**config.mk**
```make
export PLATFORM = ihp-sg13g2
export DESIGN_NAME = escalonador_contexto
export DESIGN_NICKNAME = d
export VERILOG_FILES = /design/src/rtl/escalonador_pkg.sv /design/src/rtl/contexto_tabela.sv /design/src/rtl/escalonador_contexto.sv
export SDC_FILE = /design/constraint.sdc
export NUM_CORES = 1
export LEC_CHECK = 0
export ABC_AREA = 0
export BUFFER_PORTS_ARGS = -buffer_cell sg13g2_buf_1
export CAP_MARGIN = 40
export CORE_MARGIN = 20
export CORE_UTILIZATION = 45
export CTS_CLUSTER_DIAMETER = 100
export CTS_CLUSTER_SIZE = 7
export DETAILED_ROUTE_END_ITERATION = 10
export GPL_TIMING_DRIVEN = 1
export PLACE_DENSITY_LB_ADDON = 0.05
export SLEW_MARGIN = 40
export SYNTH_ARGS = -nofsm -noshare
export SYNTH_HDL_FRONTEND = slang
export SYNTH_SLANG_ARGS = --single-unit
```
**constraint.sdc**
```tcl
create_clock -name clock -period 1.15 [get_ports clock]
set_input_delay 0.115 -clock clock [delete_from_list [all_inputs] [get_ports clock]]
set_output_delay 0.115 -clock clock [all_outputs]
set_load 0.005 [all_outputs]
```
**src/rtl/escalonador_pkg.sv**
```systemverilog
// rtl/escalonador_pkg.sv - shared types and constants for the context scheduler
// Contents:
//   estado_t      scheduler state (OS, SAVE, SELECT, DISPATCH, RUN)
//   JP_SO         jump_prog code meaning "OS is running"
//   OS_ENTRY      OS entry address, shared with the PC's OS return line
//   PC_W_DEFAULT  default address width
//   proximo_slot  round-robin successor of a slot id, wrapping n -> 1
package escalonador_pkg;

  typedef enum logic [2:0] {
    ST_OS,
    ST_SAVE,
    ST_SELECT,
    ST_DISPATCH,
    ST_RUN
  } estado_t;

  localparam logic [1:0] JP_SO        = 2'd0;
  localparam int         OS_ENTRY     = 3;
  localparam int         PC_W_DEFAULT = 32;

  // Slot ids run 1..n; the successor of n is 1.
  function automatic logic [1:0] proximo_slot(input logic [1:0] s, input logic [1:0] n);
    return (s >= n) ? 2'd1 : s + 2'd1;
  endfunction

endpackage

```
**src/rtl/contexto_tabela.sv**
```systemverilog
// rtl/contexto_tabela.sv - per-process context table (valid bit plus resume PC)
// Ports:
//   clock, reset_geral_n          clock, synchronous active-low reset
//   save_en/save_id/save_pc       write port for a preempted process's PC
//   load_en/load_id/load_pc       write port for proc_load (sets valid)
//   clr_en/clr_id                 clears the valid bit of a finished process
//   rd_id -> rd_valid/rd_pc       combinational read of one slot
// Slot ids are 1..NUM_PROC; any other id matches no slot.
module contexto_tabela #(
  parameter int NUM_PROC = 3,
  parameter int PC_W     = 32
) (
  input  logic            clock,
  input  logic            reset_geral_n,
  input  logic            save_en,
  input  logic [1:0]      save_id,
  input  logic [PC_W-1:0] save_pc,
  input  logic            load_en,
  input  logic [1:0]      load_id,
  input  logic [PC_W-1:0] load_pc,
  input  logic            clr_en,
  input  logic [1:0]      clr_id,
  input  logic [1:0]      rd_id,
  output logic            rd_valid,
  output logic [PC_W-1:0] rd_pc
);

  logic            valid_q [NUM_PROC];
  logic [PC_W-1:0] ctx_q   [NUM_PROC];

  // The controller never aims save/clear and load at the same slot in one
  // cycle, so the write order below is only a tie-break for safety.
  always_ff @(posedge clock) begin
    if (!reset_geral_n) begin
      for (int s = 0; s < NUM_PROC; s++) begin
        valid_q[s] <= 1'b0;
        ctx_q[s]   <= '0;
      end
    end else begin
      for (int s = 0; s < NUM_PROC; s++) begin
        if (clr_en && clr_id == 2'(s + 1)) begin
          valid_q[s] <= 1'b0;
        end
        if (save_en && save_id == 2'(s + 1)) begin
          ctx_q[s] <= save_pc;
        end
        if (load_en && load_id == 2'(s + 1)) begin
          valid_q[s] <= 1'b1;
          ctx_q[s]   <= load_pc;
        end
      end
    end
  end

  always_comb begin
    rd_valid = 1'b0;
    rd_pc    = '0;
    for (int s = 0; s < NUM_PROC; s++) begin
      if (rd_id == 2'(s + 1)) begin
        rd_valid = valid_q[s];
        rd_pc    = ctx_q[s];
      end
    end
  end

endmodule

```
**src/rtl/escalonador_contexto.sv**
```systemverilog
// rtl/escalonador_contexto.sv - round-robin context scheduler between PC and OS
// Ports:
//   clock, reset_geral_n              clock, synchronous active-low reset
//   flag_faz_preempcao, salva_PC      preemption event and interrupted PC
//   proc_load/_id, proc_start_pc      register or overwrite a process slot
//   proc_finish                       running process terminated
//   sched_req                         OS asks for the next dispatch
//   resume_valid, resume_pc           one-cycle dispatch pulse and its address
//   jump_prog                         running program (0 = OS, else slot id)
//   no_ready, load_err                one-cycle status pulses
//   busy                              high in SAVE/SELECT/DISPATCH
module escalonador_contexto
  import escalonador_pkg::*;
#(
  parameter int NUM_PROC = 3,
  parameter int PC_W     = PC_W_DEFAULT
) (
  input  logic            clock,
  input  logic            reset_geral_n,
  input  logic            flag_faz_preempcao,
  input  logic [PC_W-1:0] salva_PC,
  input  logic            proc_load,
  input  logic [1:0]      proc_load_id,
  input  logic [PC_W-1:0] proc_start_pc,
  input  logic            proc_finish,
  input  logic            sched_req,
  output logic            resume_valid,
  output logic [PC_W-1:0] resume_pc,
  output logic [1:0]      jump_prog,
  output logic            no_ready,
  output logic            load_err,
  output logic            busy
);

  localparam logic [1:0] NP = 2'(NUM_PROC);

  estado_t         state_q, state_d;
  logic [1:0]      rr_q, rr_d;
  logic [1:0]      cur_q, cur_d;
  logic [1:0]      scan_q, scan_d;
  logic [1:0]      cnt_q, cnt_d;
  logic [1:0]      jp_q, jp_d;
  logic [PC_W-1:0] hold_q, hold_d;
  logic [PC_W-1:0] rpc_q, rpc_d;
  logic            no_ready_q, no_ready_d;
  logic            load_err_q, load_err_d;

  logic            save_en, clr_en, load_ok, load_bad;
  logic            rd_valid;
  logic [PC_W-1:0] rd_pc;

  // The slot owning the live context (RUN, or SAVE writing it back) must not
  // be overwritten underneath it.
  assign load_bad = (proc_load_id == 2'd0) || (proc_load_id > NP) ||
                    (((state_q == ST_RUN) || (state_q == ST_SAVE)) && (proc_load_id == cur_q));
  assign load_ok  = proc_load && !load_bad;

  contexto_tabela #(
    .NUM_PROC (NUM_PROC),
    .PC_W     (PC_W)
  ) u_tabela (
    .clock         (clock),
    .reset_geral_n (reset_geral_n),
    .save_en       (save_en),
    .save_id       (cur_q),
    .save_pc       (hold_q),
    .load_en       (load_ok),
    .load_id       (proc_load_id),
    .load_pc       (proc_start_pc),
    .clr_en        (clr_en),
    .clr_id        (cur_q),
    .rd_id         (scan_q),
    .rd_valid      (rd_valid),
    .rd_pc         (rd_pc)
  );

  always_ff @(posedge clock) begin
    if (!reset_geral_n) begin
      state_q    <= ST_OS;
      rr_q       <= NP;
      cur_q      <= 2'd0;
      scan_q     <= 2'd1;
      cnt_q      <= 2'd0;
      jp_q       <= JP_SO;
      hold_q     <= '0;
      rpc_q      <= '0;
      no_ready_q <= 1'b0;
      load_err_q <= 1'b0;
    end else begin
      state_q    <= state_d;
      rr_q       <= rr_d;
      cur_q      <= cur_d;
      scan_q     <= scan_d;
      cnt_q      <= cnt_d;
      jp_q       <= jp_d;
      hold_q     <= hold_d;
      rpc_q      <= rpc_d;
      no_ready_q <= no_ready_d;
      load_err_q <= load_err_d;
    end
  end

  always_comb begin
    state_d      = state_q;
    rr_d         = rr_q;
    cur_d        = cur_q;
    scan_d       = scan_q;
    cnt_d        = cnt_q;
    jp_d         = jp_q;
    hold_d       = hold_q;
    rpc_d        = rpc_q;
    no_ready_d   = 1'b0;
    load_err_d   = proc_load && load_bad;
    save_en      = 1'b0;
    clr_en       = 1'b0;
    resume_valid = 1'b0;

    case (state_q)
      ST_OS: begin
        if (sched_req) begin
          state_d = ST_SELECT;
          scan_d  = proximo_slot(rr_q, NP);
          cnt_d   = 2'd0;
        end
      end
      ST_SELECT: begin
        // cnt_q counts slots already rejected; the NUM_PROC-th miss gives up.
        if (rd_valid) begin
          cur_d   = scan_q;
          rpc_d   = rd_pc;
          state_d = ST_DISPATCH;
        end else if (cnt_q == NP - 2'd1) begin
          no_ready_d = 1'b1;
          state_d    = ST_OS;
        end else begin
          scan_d = proximo_slot(scan_q, NP);
          cnt_d  = cnt_q + 2'd1;
        end
      end
      ST_DISPATCH: begin
        resume_valid = 1'b1;
        rr_d         = cur_q;
        jp_d         = cur_q;
        state_d      = ST_RUN;
      end
      ST_RUN: begin
        // Termination wins over a simultaneous preemption: nothing to save.
        if (proc_finish) begin
          clr_en  = 1'b1;
          jp_d    = JP_SO;
          cur_d   = 2'd0;
          state_d = ST_OS;
        end else if (flag_faz_preempcao) begin
          hold_d  = salva_PC;
          jp_d    = JP_SO;
          state_d = ST_SAVE;
        end
      end
      ST_SAVE: begin
        save_en = 1'b1;
        cur_d   = 2'd0;
        state_d = ST_OS;
      end
      default: begin
        state_d = ST_OS;
      end
    endcase
  end

  assign resume_pc = rpc_q;
  assign jump_prog = jp_q;
  assign no_ready  = no_ready_q;
  assign load_err  = load_err_q;
  assign busy      = (state_q == ST_SAVE) || (state_q == ST_SELECT) || (state_q == ST_DISPATCH);

endmodule

```
==> results of run 1 <==
==> flip-flops by register name, summed over array words and instances, names as in the netlist <==
name              flops
u_tabela.ctx_q       96
hold_q               32
resume_pc            32
state_q               3
u_tabela.valid_q      3
cnt_q                 2
cur_q                 2
jump_prog             2
rr_q                  2
scan_q                2
load_err              1
no_ready              1
==> power by group through the flow <==
stage          sequential, mW  clock [mW]  combinational, mW
2_1_floorplan            8.74           0              0.556
3_3_place_gp             8.76           0              0.925
3_5_place_dp             8.76           0              0.929
4_1_cts                  8.69        6.27               1.16
5_1_grt                  8.70        6.54               1.35
6_report                 8.69        6.20               1.23
==> final timing paths <==
path / startpoint / end / slack (ps) / cells past startpoint
setup / recovery: scan_q[0]$_SDFFE_PN1P_ / resume_pc[26]$_SDFFE_PN0P_ / -60 / 8
hold / removal: proc_load_id[0] / load_err$_SDFF_PN0_ / 40 / 3
setup reg to reg: scan_q[0]$_SDFFE_PN1P_ / resume_pc[26]$_SDFFE_PN0P_ / -60 / 8
hold reg to reg: u_tabela.ctx_q[2][9]$_DFFE_PP_ / u_tabela.ctx_q[2][9]$_DFFE_PP_ / 300 / 2
==> Yosys cell counts <==
cell	count	area [sq um]
or2_1	5	45.4
nand2b_1	6	54.4
inv_2	1	7.26
a221oi_1	1	14.5
or4_1	1	14.5
nand2_1	77	559
nor4_2	1	21.8
xor2_1	1	14.5
tiehi	1	7.26
a22oi_1	99	1070
nor3_1	69	626
mux2_1	2	36.3
a21oi_1	112	1020
buf_4	6	87.1
or3_1	2	25.4
nor4_1	1	10.9
inv_1	103	561
and4_1	3	43.5
buf_16	6	272
and2_1	37	336
nor2b_1	2	18.1
buf_2	28	254
nand4_1	2	21.8
a21oi_2	2	29.0
nand3_1	39	354
dfrbpq_1	178	8720
nand3b_1	2	25.4
nor2_2	2	21.8
nor2_1	70	508
buf_1	45	327
xnor2_1	1	14.5
buf_8	9	212
o21ai_1	111	1010
==> repair_timing <==
action,4_1_cts,5_1_grt
hold buffers,66,0
pin swaps,22,23
resized for setup,86,67
setup buffers,15,7
endpoints found under the setup margin,165,168
endpoints found under the hold margin,113,0
==> cells by family after synthesis <==
family	Yosys count	synth area share
AO/OA/AOI/OAI	325	0.192
XOR/XNOR	2	0.00178
buffers and inverters	198	0.105
flip-flops	178	0.534
multiplexers	2	0.00222
other	1	0.000444
AND/OR/NAND/NOR	319	0.164
==> area by class of cell <==
cell class,count,area (sq um)
clock buffer,49,1500
clock inverter,14,76.2
fill,1743,11600
inverter,104,575
multi-input combinational,648,6250
sequential,178,8730
tie,178,1290
timing repair buffer,379,5230
==> routing by layer <==
| metal | up-vias | track usage | part of all wire |
|---|---|---|---|
| Metal4 | 0 | 0.000814 | 0.016 |
| Metal3 | 120 | 0.155 | 0.45 |
| Metal1 | 4507 | - | - |
| Metal5 | - | 0 | 0 |
| Metal2 | 3813 | 0.227 | 0.54 |
==> per-stage QoR <==
stage | power (mW) | setup WS (ps) | TNS (ps)
after floorplan | 9.30 | -41.6 | -2060
after global placement | 9.69 | -104 | -6930
after detailed placement | 9.69 | -160 | -10610
after CTS | 16.1 | -56.0 | -1370
after global routing | 16.6 | -130 | -11180
final | 16.1 | -57.4 | -2200
==> worst register-to-register path: stages, from the launching register on <==
cell and delay [ps]:
dfrbpq_1 190, mux2_1 180, buf_1 80, mux2_1 130, and2_2 140, buf_16 110
buf_16 90, and2_1 80, nor3_2 80
==> metrics.txt, run 1 <==
Setup crit end kind=register; CTS root buf=buf_8; drt pass-1 iters=4; register area share after synthesis=0.534; worst-path maximum fanout=8; TritonCTS clock tree=built; drt wl/cell=between 20 and 25 um; routed vias=around 8,400; Fin Hold WS=about 40 ps; delay-heaviest family, CP=multiplexers; Final ANT Viol Nets=0; GR Util All Layers=0.0937; final period utilization=1.05; post-synthesis cell count=roughly 1,000; Clock Power Share=0.385; leak pwr=902 nW; Slew Viols, Final=0; Initial Util=0.464; number of port buffers=between 100 and 150; synth-to-layout area growth=44.7%; antenna violations before repair=0; Final Wtd Congestion=approximately 0.54; Die Area=around 53,000 sq um; DP HPWL=27.9 mm; io pins=110; sequential share of power=0.539; Int Pwr=between 10 and 15 mW; WL Metal4=between 500 and 600 um; CP max-delay cell=dfrbpq_1; via-per-instance ratio=approximately 5.4; H-tree depth=5; max-fanout violation count=1; Cell Pwr Density=682 nW/um^2; Inst Count DP=approximately 1,400; die span in x=about 230 um; Worst Tran Pin Value=between 200 and 300 ps; Worst setup SP type=register; crit path buf inv count=3; Ant. Diodes=0; Post-Synthesis Cell Area=between 15,000 and 20,000 sq um; Peak Freq=0.828 GHz; Synth Warn #=1; register bit total from synthesis=about 180; Metal2 WL=20.3 mm; most frequent cells in the layout=buf_1 (180), tiehi (178), dfrbpq_1 (174); library cells used by synthesis=33; final instance area=23,600 sq um; most common cell after layout, fill and taps aside=buf_1; Well Taps=0; largest net degree at the start of global routing=17; NumNets Final=between 1,500 and 2,000; Setup-failing EPs final=between 90 and 100; CP Data Required Time=1390 ps; core area=roughly 35,000 sq um; Hold Fails Final Rpt=0; VDD IR max=0.0244 V; CP Cell Sequence=mux2_1 > buf_1 > mux2_1 > and2_2 > buf_16 > buf_16 > and2_1 > nor3_2; clk slew on worst S/H paths=~30 ps; Num CTS Buffers=slightly below 50; worst setup margin=-57.4 ps; grt ovf=0; slew margin rel.=0.884; Max Cap Violations=0; violated checks=fanout limit, setup timing; RSZ-0062 raised after global routing=true; HP Class=in2reg; switching share of total power=0.169; final core occ=0.672; Die Y-Extent=about 230 um; outcome=finished, violations left; average cell area after synthesis=between 15 and 20 sq um; Metal3 wire len=~17 mm; Sw Pwr=approximately 2.7 mW; min Tclk post-route=1210 ps; DP Area=19,600 sq um; Fin Clk Skew=7.33 ps; detailed router's first-iteration violation count=between 300 and 400; final wirelength=37.9 mm; clock latency on the worst-skew pair=between 300 and 400 ps; Clock Path Buffers=3; crit path kind=reg2reg; vias in the first global route=8,874; # clock sinks=178; critical path arrival=1450 ps; CP peak stage delay=roughly 190 ps; DRC violations left=0; cell row count=~50; layout cell share with drive strength beyond 1=0.163; count of non-filler cells in the finished layout=1,550; Comb power frac=0.076; global-route wire length before repair=58.7 mm
No activity file was read; power rests on OpenSTA's default activity.
==> run 2: changes to the inputs <==
--- a/config.mk
+++ b/config.mk
@@ -9,7 +9,7 @@
 export BUFFER_PORTS_ARGS = -buffer_cell sg13g2_buf_1
 export CAP_MARGIN = 40
 export CORE_MARGIN = 20
-export CORE_UTILIZATION = 45
+export CORE_UTILIZATION = 50
 export CTS_CLUSTER_DIAMETER = 100
 export CTS_CLUSTER_SIZE = 7
 export DETAILED_ROUTE_END_ITERATION = 10
==> run 2 against run 1 <==
Effect of this change: the run still ends with fanout limit, setup timing unresolved; first-iteration DRC count up 34%; count of clock-buffer cells in the layout is the same; total power shrank 0.60%; die area down 8.3%; maximum frequency decreased by 1.8%; worst hold slack gained 5.7 ps; combinational power fell by 8%; wire length decreased by 3.0%.
==> metrics.txt, run 2 (same netlist as run 1, synthesis figures left out) <==
worst reg2reg path endpoint=cnt_q[0]$_SDFFE_PN0P_; antenna violations before repair=0; H-tree depth=5; DP HPWL=between 20 and 30 mm; number of port buffers=around 110; Ant. Diodes=0; # clock sinks=178; leak pwr=between 700 and 800 nW; WHS Endpoint=state_q[1]$_SDFFE_PN0P_; CP max-delay cell=a221oi_1; critical path arrival=~1500 ps; CTS root buf=buf_8; core area=32,100 sq um; Well Taps=0; r2r setup slk=-80 ps; Hold Startpoint=sched_req; Max Cap Violations=0; Peak Freq=~0.81 GHz; io pins=110; Hold Fails Final Rpt=0; Slew Viols, Final=0; DRC violations left=0; final wirelength=36.7 mm; Metal2 WL=between 20 and 25 mm; Cell Pwr Density=~700 nW/um^2; Worst setup SP type=register; top routing layer in use=Metal4; CP Cell Sequence=mux2_1 > buf_2 > a221oi_1 > a22oi_1 > buf_2 > or4_1 > a21oi_1; layout cell share with drive strength beyond 1=0.150; worst-path maximum fanout=4; NumNets Final=between 1,500 and 2,000; cell row count=47; total power=about 16 mW; Largest register FFs=96; drt pass-1 iters=4; Num CTS Buffers=49; RSZ-0062 raised after global routing=true; synth-to-layout area growth=41.1%; detailed router's first-iteration violation count=~490; Setup crit end kind=register; crit path kind=reg2reg; Worst Tran Pin Value=approximately 240 ps; count of non-filler cells in the finished layout=1,544; Die Y-Extent=221 um; Inst Count DP=1,398; hold path cells=3; clk slew on worst S/H paths=roughly 30 ps; GR Util All Layers=0.0997; most common cell after layout, fill and taps aside=buf_1; clock latency on the worst-skew pair=around 380 ps; Clock Path Buffers=3; final period utilization=1.07; violated checks=fanout limit, setup timing; Final Wtd Congestion=0.510; VDD IR max=0.0101 V; HP Class=in2reg; Setup-failing EPs final=86; Die Area=a little under 50,000 sq um; CP Data Required Time=between 1000 and 1500 ps; max-fanout violation count=1; Final ANT Viol Nets=0; vias in the first global route=~8,600; slew margin rel.=0.903; global-route wire length before repair=56.2 mm; via-per-instance ratio=5.43; routed vias=8,382; Top reg by flops=u_tabela.ctx_q; most used cell, CP=buf_2; RR Startpoint=scan_q[0]$_SDFFE_PN1P_; Initial Util=0.510; drt wl/cell=23.8 um; WL Metal4=about 970 um; Fin Clk Skew=6.06 ps; die span in x=221 um; CP peak stage delay=about 210 ps; largest net degree at the start of global routing=17; TritonCTS clock tree=built; grt ovf=0; outcome=finished, violations left; min Tclk post-route=about 1200 ps; Metal3 wire len=approximately 16 mm; most frequent cells in the layout=buf_1 (182), tiehi (178), dfrbpq_1 (175); worst setup margin=-79.0 ps; worst reg-to-reg path cell count=7
## run 2: changes by cell type in the layout (fill, tap and decap cells not counted), moves of 2 or more
cell	delta
nor3_2	-2
a21oi_2	-7
buf_1	+2
buf_2	+7
buf_4	+3
nand2_1	+3
nor2_1	-2
nor2_2	+2
buf_8	-9
a21oi_1	+7
nor3_1	+2
nand2_2	-3
buf_16	-10
## run 2: where the power goes
part | switching, mW | internal [mW] | total, mW
sequential | 0.0647 | 8.63 | 8.69
clock | 2.03 | 4.16 | 6.20
combinational | 0.598 | 0.535 | 1.13
total | 2.70 | 13.3 | 16.0
## run 2: what timing repair did
| action | CTS | global route |
|---|---|---|
| endpoints found under the hold margin | 117 | 0 |
| gates resized for setup | 47 | 78 |
| hold buffers | 67 | 0 |
| gates cloned | 0 | 0 |
| endpoints found under the setup margin | 152 | 171 |
| pin swaps | 14 | 16 |
| setup buffers | 11 | 8 |
## run 2: cell type report
cell class              instances  area [sq um]
repair buffers                373          4700
inverters                     104           570
clock inverters                14          76.2
multi-input cells             648          6190
tie cells                     178          1290
flip-flops and latches        178          8730
clock buffers                  49          1500
fillers                      1493          9000
## run 2: worst max path at each step
stage | start | slack (ps) | end
floorplan | state_q[2]$_SDFFE_PN0P_ | -40 | u_tabela.ctx_q[2][10]$_DFFE_PP_
detailed placement | scan_q[0]$_SDFFE_PN1P_ | -300 | resume_pc[20]$_SDFFE_PN0P_
global route | scan_q[0]$_SDFFE_PN1P_ | -180 | cnt_q[0]$_SDFFE_PN0P_
CTS | scan_q[0]$_SDFFE_PN1P_ | -70 | cnt_q[0]$_SDFFE_PN0P_
global placement | scan_q[0]$_SDFFE_PN1P_ | -100 | resume_pc[17]$_SDFFE_PN0P_
finish | scan_q[0]$_SDFFE_PN1P_ | -80 | cnt_q[0]$_SDFFE_PN0P_
## run 2: through the flow
step                setup TNS (ps)  cell area (sq um)  hold WS [ps]  setup slack [ps]  utilization
detailed placement           -9710              19400           288              -296        0.605
floorplan                    -2060              17600           213             -41.6            -
global placement             -3640              19400           284             -97.9        0.605
CTS                          -1330              22500          23.7             -69.2        0.700
global route                -13480              23100          40.4              -177        0.719
finish                       -2540              23100          46.4             -79.0        0.719
## run 2: per-layer routing
layer / global-route usage / vias up
Metal3: 0.153 / 173
Metal4: 0.000911 / 0
Metal5: 0 / -
Metal2: 0.256 / 3702
Metal1: - / 4507
## run 2: critical path, delay by kind of cell (launching register included)
family                 cells  cell delay, ps
DFF                        1             200
buffers and inverters      2             190
AOI/OAI and AO/OA          3             390
muxes                      1             170
and+or+nand+nor            1             160
==> run 3: changes to the inputs <==
==> constraint.sdc (replaced) <==
create_clock -name clock -period 1.3 [get_ports clock]
set_input_delay 0.13 -clock clock [delete_from_list [all_inputs] [get_ports clock]]
set_output_delay 0.13 -clock clock [all_outputs]
set_load 0.005 [all_outputs]
==> run 3 against run 2 <==
Effect of this change: the flow finishes with violations (fanout limit); count of clock-buffer cells in the layout is the same; register-to-register slack improved by 130 ps; clock power decreased by 11%; maximum frequency down 2.0%; critical path type unchanged; critical path depth unchanged; via count is 1.1% lower; largest power group unchanged; first-iteration DRC count decreased by 23%.
==> metrics.txt, run 3 (same netlist as run 1, synthesis figures left out) <==
clock latency on the worst-skew pair=370 ps; cell row count=47; drt wl/cell=23.8 um; routed vias=roughly 8,300; delay-heaviest family, CP=compound AO/OA/AOI/OAI gates; Worst setup SP type=register; antenna violations before repair=0; die span in x=around 220 um; Ant. Diodes=0; Comb power frac=0.064; most frequent cells in the layout=buf_1 (200), tiehi (178), dfrbpq_1 (173); Peak Freq=~0.80 GHz; number of port buffers=about 110; switching share of total power=0.168; Final Wtd Congestion=roughly 0.51; violated checks=fanout limit; final period utilization=0.965; Max Cap Violations=0; DRC violations left=0; Cell Pwr Density=about 650 nW/um^2; GR Util All Layers=0.0983; Die Area=around 49,000 sq um; r2r setup slk=50 ps; most used cell, CP=buf_1; CP peak stage delay=240 ps; Clock Path Buffers=3; Metal2 WL=between 15 and 20 mm; Metal3 wire len=16.1 mm; Hold Startpoint=proc_start_pc[0]; via-per-instance ratio=~5.5; min Tclk post-route=1250 ps; CP max-delay cell=a221oi_1; Die Y-Extent=221 um; H-tree depth=5; Hold Fails Final Rpt=0; crit path buf inv count=2; critical path arrival=roughly 1500 ps; largest net degree at the start of global routing=17; Well Taps=0; sequential share of power=0.546; Final ANT Viol Nets=0; Setup crit end kind=register; Fillers=around 1,600; Largest register FFs=between 90 and 100; max-fanout violation count=1; TritonCTS clock tree=built; Fin Clk Skew=approximately 6.8 ps; WL Metal4=919 um; worst setup margin=between 40 and 50 ps; clk slew on worst S/H paths=30 ps; worst-path maximum fanout=5; Num CTS Buffers=49; HP Class=in2reg; Top reg by flops=u_tabela.ctx_q; Worst Tran Pin Value=around 250 ps; Slew Viols, Final=0; CP Cell Sequence=mux2_1 > a221oi_1 > a22oi_1 > buf_1 > buf_1 > or4_1 > a21oi_2; CTS root buf=buf_8; Setup WS pre-CTS=-63.6 ps; Initial Util=0.510; leak pwr=about 780 nW; detailed router's first-iteration violation count=378; Int Pwr=11.7 mW; VDD IR max=about 0.023 V; slew margin rel.=0.899; Clock Power Share=0.390; total power=~14 mW; io pins=110; NumNets Final=approximately 1,600; setup TNS=0 ps; crit path kind=reg2reg; DP HPWL=27.3 mm; outcome=finished, violations left; RR Startpoint=scan_q[0]$_SDFFE_PN1P_; grt ovf=0; # clock sinks=about 180; synth-to-layout area growth=33.5%; final core occ=0.681; CP Data Required Time=around 1600 ps; final wirelength=36.0 mm; layout cell share with drive strength beyond 1=0.0950; worst reg-to-reg path cell count=7; drt pass-1 iters=4; global-route wire length before repair=between 50 and 60 mm; hold path cells=3; Sw Pwr=2.36 mW; vias in the first global route=approximately 8,400; core area=about 32,000 sq um; Setup-failing EPs final=0; worst reg2reg path endpoint=cnt_q[0]$_SDFFE_PN0P_; most common cell after layout, fill and taps aside=buf_1; WHS Endpoint=u_tabela.ctx_q[1][0]$_SDFFCE_PN0P_
run 3: per-layer routing:
layer / vias to the layer above / track usage / share of wire
Metal2: 3678 / 0.242 / 0.53
Metal4: 4 / 0 / 0.025
Metal1: 4436 / - / -
Metal3: 175 / 0.160 / 0.45
Metal5: - / 0 / 0.00017
run 3: cell type report:
type	count	area [sq um]	share of cell area
sequential	178	8730	0.400
multi-input combinational	648	5920	0.271
timing repair buffer	345	3730	0.171
clock buffer	49	1500	0.0689
tie	178	1290	0.0592
inverter	104	570	0.0261
clock inverter	14	76.2	0.00349
run 3: metrics by stage:
stage / cells / hold WS [ps] / instance area (sq um)
final: 1516 / 35.8 / 21800
after global routing: 1516 / 21.5 / 21800
after CTS: 1502 / 12.0 / 21600
after detailed placement: 1372 / 291 / 18900
after global placement: 1371 / 289 / 18900
after floorplan: 1202 / 228 / 17600
run 3: worst reg2reg max path, stage by stage, from the launching register on:
cell and delay [ps]:
dfrbpq_2 200, mux2_1 190, a221oi_1 240, a22oi_1 120, buf_1 90, buf_1 70, or4_1 170, a21oi_2 60
run 3: power groups by stage:
stage | Combinational, mW | Clock [mW] | Sequential (mW)
floorplan | 0.492 | 0 | 7.73
global placement | 0.733 | 0 | 7.75
detailed placement | 0.737 | 0 | 7.75
CTS | 0.864 | 5.56 | 7.69
global route | 0.992 | 5.81 | 7.70
finish | 0.897 | 5.49 | 7.69
run 3: repair_timing:
action,CTS,global route
hold buffers,67,0
hold endpoints to repair,89,0
gates resized for setup,5,26
endpoints found under the setup margin,15,124
setup buffers,0,14
gates cloned,0,0
pin swaps,1,10
run 3: how the worst max path moves through the flow:
stage                            startpoint                            endpoint  slack [ps]  depth (start not counted)
global placement     scan_q[0]$_SDFFE_PN1P_          resume_pc[17]$_SDFFE_PN0P_           8                          8
CTS                 state_q[0]$_SDFFE_PN0P_  u_tabela.ctx_q[0][0]$_SDFFCE_PN0P_          -3                          9
global route        state_q[0]$_SDFFE_PN0P_      u_tabela.ctx_q[2][3]$_DFFE_PP_          -5                          6
detailed placement  state_q[0]$_SDFFE_PN0P_  u_tabela.ctx_q[0][0]$_SDFFCE_PN0P_         -60                          9
floorplan           state_q[2]$_SDFFE_PN0P_  u_tabela.ctx_q[1][0]$_SDFFCE_PN0P_         100                         10
finish               scan_q[0]$_SDFFE_PN1P_               cnt_q[0]$_SDFFE_PN0P_          50                          7
